[config.mk]
export PLATFORM = asap7
export DESIGN_NAME = axis_fifo_ctrl
export DESIGN_NICKNAME = d
export VERILOG_FILES = /design/src/rtl/axis_fifo_ctrl.sv
export SDC_FILE = /design/constraint.sdc
export NUM_CORES = 1
export LEC_CHECK = 0
export ABC_AREA = 1
export BUFFER_PORTS_ARGS = -buffer_cell BUFx2_ASAP7_75t_R
export CORE_AREA = 2 2 7.4 7.6
export CORNER = TC
export CTS_CLUSTER_SIZE = 20
export DETAILED_ROUTE_END_ITERATION = 7
export DIE_AREA = 0 0 9.4 9.6
export PLACE_DENSITY = 0.94
export SKIP_CTS_REPAIR_TIMING = 1
export SLEW_MARGIN = 20
export SYNTH_ARGS = -nofsm -noshare
export SYNTH_HDL_FRONTEND = slang
export SYNTH_SLANG_ARGS = --single-unit
[constraint.sdc]
# times in ps, capacitances in fF
create_clock -name clk -period 810 [get_ports clk]
set_input_delay 121.5 -clock clk [delete_from_list [all_inputs] [get_ports clk]]
set_output_delay 121.5 -clock clk [all_outputs]
set_load 1 [all_outputs]
[src/rtl/axis_fifo_ctrl.sv]
// AXI4-Stream FIFO controller driving an external storage array with a
// combinational read port; presents a first-word-fall-through output stream.
module axis_fifo_ctrl #(
    parameter int WIDTH = 8,
    parameter int DEPTH = 8,
    localparam int ADDR_WIDTH = $clog2(DEPTH),
    localparam int ACTUAL_DEPTH = 2 ** ADDR_WIDTH
) (
    input  logic                  clk,
    input  logic                  rst,
    input  logic [WIDTH-1:0]      s_axis_tdata_i,
    input  logic                  s_axis_tvalid_i,
    output logic                  s_axis_tready_o,
    output logic [WIDTH-1:0]      m_axis_tdata_o,
    output logic                  m_axis_tvalid_o,
    input  logic                  m_axis_tready_i,
    output logic                  mem_wr_en_o,
    output logic [ADDR_WIDTH-1:0] mem_wr_addr_o,
    output logic [WIDTH-1:0]      mem_wr_data_o,
    output logic [ADDR_WIDTH-1:0] mem_rd_addr_o,
    input  logic [WIDTH-1:0]      mem_rd_data_i,
    output logic [ADDR_WIDTH:0]   count_o,
    output logic                  full_o,
    output logic                  empty_o
);

    localparam logic [ADDR_WIDTH:0] FULL_COUNT = (ADDR_WIDTH + 1)'(ACTUAL_DEPTH);
    localparam logic [ADDR_WIDTH:0] ZERO_COUNT = '0;

    logic [ADDR_WIDTH:0] wr_ptr;
    logic [ADDR_WIDTH:0] rd_ptr;
    logic [ADDR_WIDTH:0] count_next;
    logic                push;
    logic                pop;

    // A beat transfers on any edge where valid and ready are both high; valid
    // never waits on ready, and ready is a registered function of occupancy only.
    assign push = s_axis_tvalid_i & s_axis_tready_o;
    assign pop  = m_axis_tvalid_o & m_axis_tready_i;

    assign mem_wr_en_o    = push;
    assign mem_wr_addr_o  = wr_ptr[ADDR_WIDTH-1:0];
    assign mem_wr_data_o  = s_axis_tdata_i;
    assign mem_rd_addr_o  = rd_ptr[ADDR_WIDTH-1:0];
    assign m_axis_tdata_o = mem_rd_data_i;

    always_comb begin
        count_next = count_o + {{ADDR_WIDTH{1'b0}}, push} - {{ADDR_WIDTH{1'b0}}, pop};
    end

    // All flags derive from count_next so they are valid on the same edge as count.
    always_ff @(posedge clk or posedge rst) begin
        if (rst) begin
            wr_ptr          <= '0;
            rd_ptr          <= '0;
            count_o         <= '0;
            full_o          <= 1'b0;
            empty_o         <= 1'b1;
            s_axis_tready_o <= 1'b0;
            m_axis_tvalid_o <= 1'b0;
        end else begin
            wr_ptr          <= wr_ptr + {{ADDR_WIDTH{1'b0}}, push};
            rd_ptr          <= rd_ptr + {{ADDR_WIDTH{1'b0}}, pop};
            count_o         <= count_next;
            full_o          <= (count_next == FULL_COUNT);
            s_axis_tready_o <= (count_next != FULL_COUNT);
            empty_o         <= (count_next == ZERO_COUNT);
            m_axis_tvalid_o <= (count_next != ZERO_COUNT);
        end
    end

endmodule

Word-level counts from Yosys, hierarchy flattened
Cells that the tools add are included.
{"block": "word_totals", "ff_bits": 16, "inputBits": 20, "out_inout_bits": 31, "word_cells": 17}
{"block": "op_classes", "add_sub_neg": 4, "n_eq_ne": 2, "bitwise_logic": 2, "reduce_logical": 2}
{"op": "adder 4 x 1 -> 4 bit", "count": 3}
{"op": "equality test 4 bit, second input constant", "count": 1}
{"op": "zero test 4 bit", "count": 1}
{"op": "!= test 4 bit, second input constant", "count": 1}
{"op": "nonzero test 4 bit", "count": 1}
{"op": "subtractor 4 x 1 -> 4 bit", "count": 1}
{"op": "AND 1 bit", "count": 2}

Depth between registers and ports, before layout
Gate-level depths: netlist of the first run.
{"block": "logic_depth", "ltp_word": 4, "mapped_depth": 11, "depth_no_buf": 11}

Worst setup path before layout of the first run
No wires, ideal clock.
{"block": "synth_timing", "path_kind": "input to register", "from": "input m_axis_tready_i", "to": "register m_axis_tvalid_o", "setup_time_ps": 27.3, "t_arrival_ps": 332.5, "required_time_ps": 782.7, "setup_slack_ps": 450.3, "cell_stages": 9, "path_buffers": 0, "path_cell_list": "INVx1 > OAI21x1 > AOI21x1 > INVx1 > FAx1 > INVx1 > OAI21x1 > NOR2x2 > OAI21x1"}
{"block": "synth_via", "elab_chain_cells": 3}
{"element": "from (decl)", "line_no": "16", "text": "input logic m_axis_tready_i,"}
{"element": "AND 1 bit", "line_no": "39", "text": "assign pop = m_axis_tvalid_o & m_axis_tready_i;"}
{"element": "subtractor 4 x 1 -> 4 bit", "line_no": "48", "text": "count_next = count_o + {{ADDR_WIDTH{1'b0}}, push} - {{ADDR_WIDTH{1'b0}}, pop};"}
{"element": "net count_next[1]", "line_no": "32", "text": "logic [ADDR_WIDTH:0] count_next;"}
{"element": "nonzero test 4 bit", "line_no": "68", "text": "m_axis_tvalid_o <= (count_next != ZERO_COUNT);"}
{"element": "to (signal assigned)", "line_no": "68"}
{"element": "to (decl)", "line_no": "15", "text": "output logic m_axis_tvalid_o,"}
The timed path passes the listed nets, and every way through them passes these cells.

Worst setup path in the final report of the first run
{"block": "layout_timing", "from": "input m_axis_tready_i", "to": "register s_axis_tready_o"}
{"block": "layout_via", "elab_chain_cells": 3}
{"element": "AND 1 bit", "line_no": "39"}
{"element": "subtractor 4 x 1 -> 4 bit", "line_no": "48"}
{"element": "net count_next[1]", "line_no": "32"}
{"element": "!= test 4 bit", "line_no": "66", "text": "s_axis_tready_o <= (count_next != FULL_COUNT);"}
{"element": "to (signal assigned)", "line_no": "66"}
{"element": "to (decl)", "line_no": "13", "text": "output logic s_axis_tready_o,"}
The timed path passes the listed nets, and every way through them passes these cells.

==> reports/metrics.csv, run 1 <==
metric;value;unit
outcome;finished clean;
vias per cell;5.185;
first drt pass iteration count;2;
Hold Path Class;register to register;
storage element area;5.307;µm²
Clock Sinks;14;
post-route minimum period;359.5;ps
top-area cell type share of the netlist area;0.3640;
wire per inst;1.619;µm
die width;9.400;µm
largest net degree at the start of global routing;15;
via count;871;
Clock Skew;2.612;ps
largest cells by area after synthesis;DFFASRHQNx1, XOR2x2, BUFx2;
vias in the first global route;897;
final hold viol count;0;
WP data arrival;394;ps
f_max;2782;MHz
post-synthesis cell type count;20;
Final setup viols;0;
Worst EP required;845;ps
die area;90.24;µm²
Remaining Overflow, GRT;0;
Core Region;28.87;µm²
clock slew at reported path FFs;23;ps
critical path launch point type;primary input;
RSZ-0062 raised after global routing;no;
layout cell share with drive strength beyond 1;0.3359;
Critical Path Max Stage Delay;76;ps
Post-DP HPWL;244.7;µm
CTS tree;done;
Initial Util;0.5051;
Placed Area;16.46;µm²
sequential area share after synthesis;0.3640;
Seq cells post-synth;14;
GRT Total Usage;0.03840;
largest area contributor in the netlist;DFFASRHQNx1;
Clock Latency Late Sink;41;ps
drt total wl;272;µm
Crit Path Class;primary input to register;
area of the mapped netlist;14.58;µm²
Mean Syn Cell Area;0.1325;µm²
Crit Path Max Fanout;4;
Layout fillers;157;
site row count;20;
multi-input logic area;6.707;µm²
Placer Congestion;0.4746;
Yosys warnings;1;
Diodes inserted;0;
P_leak;9.928;nW
# nets final;151;
H-Tree Depth;1;
critical path cell sequence;BUFx2 > INVx1 > OAI21x1 > AOI21x1 > INVx1 > FAx1 > INVx1 > OAI21x1 > NOR2x2 > OAI21x1;
CP Capture Type;register;
DRT iter0 DRCs;6;
max cap viols;0;
Die Span Y;9.600;µm
Total Neg Setup Slack;0;ps
CTS max path bufs;2;
area grow syn2layout;14.40;%
CTS root buf;BUFx2;
Detail Route Antenna Nets;0;
CP max-delay cell;FAx1;
Post-route DRC;0;
fin. max-slew vios;0;
pwr dens;9344;mW/mm²
clock buffer count from CTS;3;
Synth Instances;110;
PortBufs;18;
part of the cycle the worst path needs;0.4438;
Slew @ Worst Pin;120.2;ps
Rel. slew slack;0.6245;
finished layout cell area;16.68;µm²
first-pass GRT wire length;438;µm
# IOs;51;
Peak supply drop;3412;µV
-- final timing paths --
kind | startpoint | to | slack [ps] | cells after the start
worst min register to register | wr_ptr[2] | wr_ptr[2] | 74 | 1
max in group asynchronous | rst | empty_o | 648 | 2
worst min-delay path | wr_ptr[2] | wr_ptr[2] | 74 | 1
worst max-delay path | m_axis_tready_i | s_axis_tready_o | 450 | 10
worst max register to register | count_o[0] | m_axis_tvalid_o | 471 | 11
min in group asynchronous | rst | wr_ptr[1] | 104 | 2
-- state kept, by name, indices dropped and copies added, names as in the netlist --
register and flops:
count_o 4, rd_ptr 3, wr_ptr 3, empty_o 1
full_o 1, m_axis_tvalid_o 1, s_axis_tready_o 1
-- layout make-up --
cell class	instances	area share
multi-input combinational	52	0.4021
sequential	14	0.3182
inverter	27	0.08129
timing repair buffer	18	0.07867
tap	40	0.06993
tie	14	0.03671
clock buffer	3	0.01311
-- per-layer routing --
layer / global-route usage / wire length (µm) / vias to the layer above
M1: - / - / 329
M2: 0.06706 / 84 / 449
M3: 0.06967 / 119 / 39
M4: 0.02970 / 40 / 50
M5: 0.02374 / 28 / 4
M6: 0.001355 / 0 / 0
M7: 0 / 0 / -
-- power by group --
group,internal [mW],switching [mW],total (mW)
combinational,0.0426,0.0580,0.101
sequential,0.0346,0.0111,0.0456
clock,0.00384,0.00577,0.00960
total,0.0810,0.0748,0.156
-- critical path, delay by kind of cell --
kind            cells  cell delay (ps)
compound gates      4               91
fa+ha+maj           1               76
buf+inv             4               89
simple gates        1               16
-- cell usage in the layout, fill, tap and decap left out, types with 2 or more instances in the layout --
cell type / Yosys / layout
INVx4: 2 / 2
NAND2x1: 6 / 6
NOR2x2: 4 / 4
NOR3x1: 2 / 2
BUFx2: 16 / 21
DFFASRHQNx1: 14 / 14
NOR2x1: 7 / 7
INVx2: 2 / 2
INVx1: 22 / 22
XOR2x2: 8 / 8
AOI21x1: 10 / 10
TIEHIx1: 1 / 14
NAND2x2: 2 / 2
OAI21x1: 6 / 6
NAND3x1: 3 / 3
-- cells in the mapped netlist --
cell type and n:
XNOR2x2 1, INVx2 2, NAND3x1 3, NOR2x1 7, INVx5 1, TIEHIx1 1, NOR3x1 2, XOR2x2 8
INVx1 22, AND2x2 1, BUFx2 16, NAND2x1 6, NAND3x2 1, AOI21x1 10, FAx1 1, NAND2x2 2
INVx4 2, DFFASRHQNx1 14, NOR2x2 4, OAI21x1 6
-- cells by family (layout without fill, tap and decap cells) --
kind of cell / Yosys count / in the layout / share of synthesized area
and+or+nand+nor: 26 / 26 / 0.2190
AOI/OAI and AO/OA: 16 / 16 / 0.1280
xor gates and xnor gates: 9 / 9 / 0.09900
adders and majority gates: 1 / 1 / 0.01400
DFF: 14 / 14 / 0.3640
other: 1 / 14 / 0.003000
buffers and inverters: 43 / 48 / 0.1730
-- through the flow --
step,cells,power (mW),setup WS (ps),hold WS (ps),util
floorplan,123,0.1303,450.3,73.23,-
global placement,165,0.1448,411.8,74.93,0.5702
detailed placement,165,0.1479,402.0,75.88,0.5702
CTS,168,0.1575,450.6,74.80,0.5778
global route,168,0.1631,438.2,75.92,0.5778
finish,168,0.1559,450.5,74.26,0.5778
No activity file was read; power rests on OpenSTA's default activity.
==> inputs of run 2 (changes only) <==
--- a/config.mk
+++ b/config.mk
@@ -7,12 +7,12 @@
 export LEC_CHECK = 0
 export ABC_AREA = 1
 export BUFFER_PORTS_ARGS = -buffer_cell BUFx2_ASAP7_75t_R
-export CORE_AREA = 2 2 7.4 7.6
+export CORE_AREA = 2 2 8 8.2
 export CORNER = TC
 export CTS_CLUSTER_SIZE = 20
 export DETAILED_ROUTE_END_ITERATION = 7
-export DIE_AREA = 0 0 9.4 9.6
-export PLACE_DENSITY = 0.94
+export DIE_AREA = 0 0 10 10.2
+export PLACE_DENSITY = 0.83
 export SKIP_CTS_REPAIR_TIMING = 1
 export SLEW_MARGIN = 20
 export SYNTH_ARGS = -nofsm -noshare
==> constraint.sdc (replaced) <==
# times in ps, capacitances in fF
create_clock -name clk -period 330 [get_ports clk]
set_input_delay 49.5 -clock clk [delete_from_list [all_inputs] [get_ports clk]]
set_output_delay 49.5 -clock clk [all_outputs]
set_load 1 [all_outputs]
==> run 2 against run 1 <==
Clock-buffer cell count rose by 1. Largest power group unchanged. Die area increased by 13%. Cell count increased by 8.3%. Clock power rose to 3.8 times the previous value.
==> reports/metrics.csv, run 2 (synthesis gave the netlist of run 1 again) <==
metric;value;unit;change
Post-DP HPWL;227.8;µm;-6.9%
Final setup viols;0;;unchanged
wire per inst;1.467;µm;-9.4%
RR Startpoint;m_axis_tvalid_o;;
Crit Path Class;register to register;;
area grow syn2layout;21.80;%;
Slew @ Worst Pin;124.9;ps;+4.719 ps
critical path endpoint;empty_o;;
first-pass GRT wire length;422;µm;-3.7%
Hold Path Class;primary input to asynchronous set/reset pin;;
sequential share of power;0.247;;-0.046
DRT iter0 DRCs;4;;-2
Worst EP required;358;ps;-487 ps
reg-to-reg endpoint;empty_o;;
pwr dens;23770;mW/mm²;+150%
Placer Congestion;0.5038;;+6.2%
H-Tree Depth;1;;unchanged
# nets final;160;;+6.0%
clock buffer count from CTS;3;;unchanged
drt total wl;267;µm;-1.8%
# IOs;51;;unchanged
Peak supply drop;4566;µV;+34%
GRT Total Usage;0.03248;;-0.005916
Remaining Overflow, GRT;0;;unchanged
Clock Skew;3.142;ps;+0.5295 ps
f_max;3145;MHz;
critical path cell sequence;BUFx3 > OAI21x1 > AOI21x1 > INVx1 > FAx1 > BUFx3 > AOI21x1 > NAND2x1 > AOI21x1;;
crit-path most repeated cell;AOI21x1;;
outcome;finished clean;;
vias per cell;5.022;;-3.1%
fraction of power spent switching nets;0.4556;;-0.02438
final core occ;0.5033;;-0.07447
Net Switching;192.3;µW;+160%
RSZ-0062 raised after global routing;no;;
Cells after DPL;174;;+5.5%
Clock Latency Late Sink;43;ps;+2 ps
Core Region;35.28;µm²;+22%
Diodes inserted;0;;unchanged
site row count;22;;+10%
worst reg2reg path depth;9;;-2
Clock Sinks;14;;unchanged
layout cell share with drive strength beyond 1;0.3841;;+0.04812
via count;914;;+4.9%
max cap viols;0;;unchanged
WP data arrival;346;ps;-48 ps
Post-route DRC;0;;unchanged
CTS max path bufs;2;;unchanged
Final Worst Setup Slack;12.01;ps;-438.5 ps
CTS tree;done;;
Initial Util;0.4132;;-0.09184
die width;10;µm;+6.4%
fin. max-slew vios;0;;unchanged
CP Capture Type;register;;
Total Neg Setup Slack;0;ps;unchanged
Top reg by flops;count_o;;
clock slew at reported path FFs;27;ps;+5 ps
DP Worst Slack;7.603;ps;-394.4 ps
post-route minimum period;318.0;ps;
Die Span Y;10.20;µm;+6.2%
Final Non-Filler Cells;182;;+8.3%
die area;102.0;µm²;+13%
combinational fraction of design power;0.666;;+0.020
CP max-delay cell;DFFASRHQNx1;;
CTS root buf;BUFx2;;
overall power;422.1;µW;+170%
Critical Path Max Stage Delay;82;ps;+6 ps
vias in the first global route;871;;-2.9%
critical path launch point type;register;;
P_leak;11.27;nW;+14%
max FFs per register;4;;unchanged
R2R setup slack;12;ps;-459 ps
biggest regs;count_o (4), rd_ptr (3), wr_ptr (3);;
Detail Route Antenna Nets;0;;unchanged
most frequent cells in the layout;INVx1, BUFx2, DFFASRHQNx1, TIEHIx1, AOI21x1;;
part of the cycle the worst path needs;0.9636;;
largest net degree at the start of global routing;15;;unchanged
commonest non-fill, non-tap cell in the layout;INVx1;;
final hold viol count;0;;unchanged
first drt pass iteration count;2;;unchanged
PortBufs;18;;unchanged
Worst Setup SP;m_axis_tvalid_o;;
Crit Path Max Fanout;3;;-1
clock network power share;0.086;;+0.024
P_int;229.8;µW;+180%
Rel. slew slack;0.6097;;-0.01475
## run 2: stage by stage
stage,area (µm²),hold WS [ps]
detailed placement,17.01,77.10
floorplan,15.15,57.69
CTS,17.41,32.07
global route,17.76,32.34
global placement,17.01,74.97
finish,17.76,31.14
## run 2: worst min path at each step
stage,from,endpoint,slack [ps],cells past startpoint
detailed placement,rd_ptr[2],rd_ptr[2],77,2
floorplan,rst,count_o[0],58,1
finish,rst,wr_ptr[0],31,2
global route,rst,wr_ptr[0],32,2
CTS,rst,wr_ptr[1],32,2
global placement,wr_ptr[2],wr_ptr[2],75,1
## run 2: layout make-up
type	instances	area, µm²
timing repair buffer	27	2.100
sequential	14	5.307
clock buffer	4	0.3937
inverter	27	1.356
tie	14	0.6124
fill	192	17.53
tap	44	1.283
multi-input combinational	52	6.707
## run 2: power groups by stage
stage	combinational (mW)	clock, mW	sequential [mW]
after global routing	0.296	0.0380	0.106
after global placement	0.261	0	0.106
after CTS	0.268	0.0366	0.105
final	0.281	0.0364	0.104
after floorplan	0.209	0	0.111
after detailed placement	0.266	0	0.107
## run 2: routing by layer
layer	track usage	routed length [µm]
M2	0.06940	107
M3	0.05669	115
M6	0.001228	0
M5	0.01345	12
M7	0	0
M4	0.01948	31
## run 2: critical path: cells and delay by family (launching register included)
kind	cells	cell delay, ps
flops	1	82
buf+inv	3	81
fa+ha+maj	1	57
compound gates	4	66
simple gates	1	16
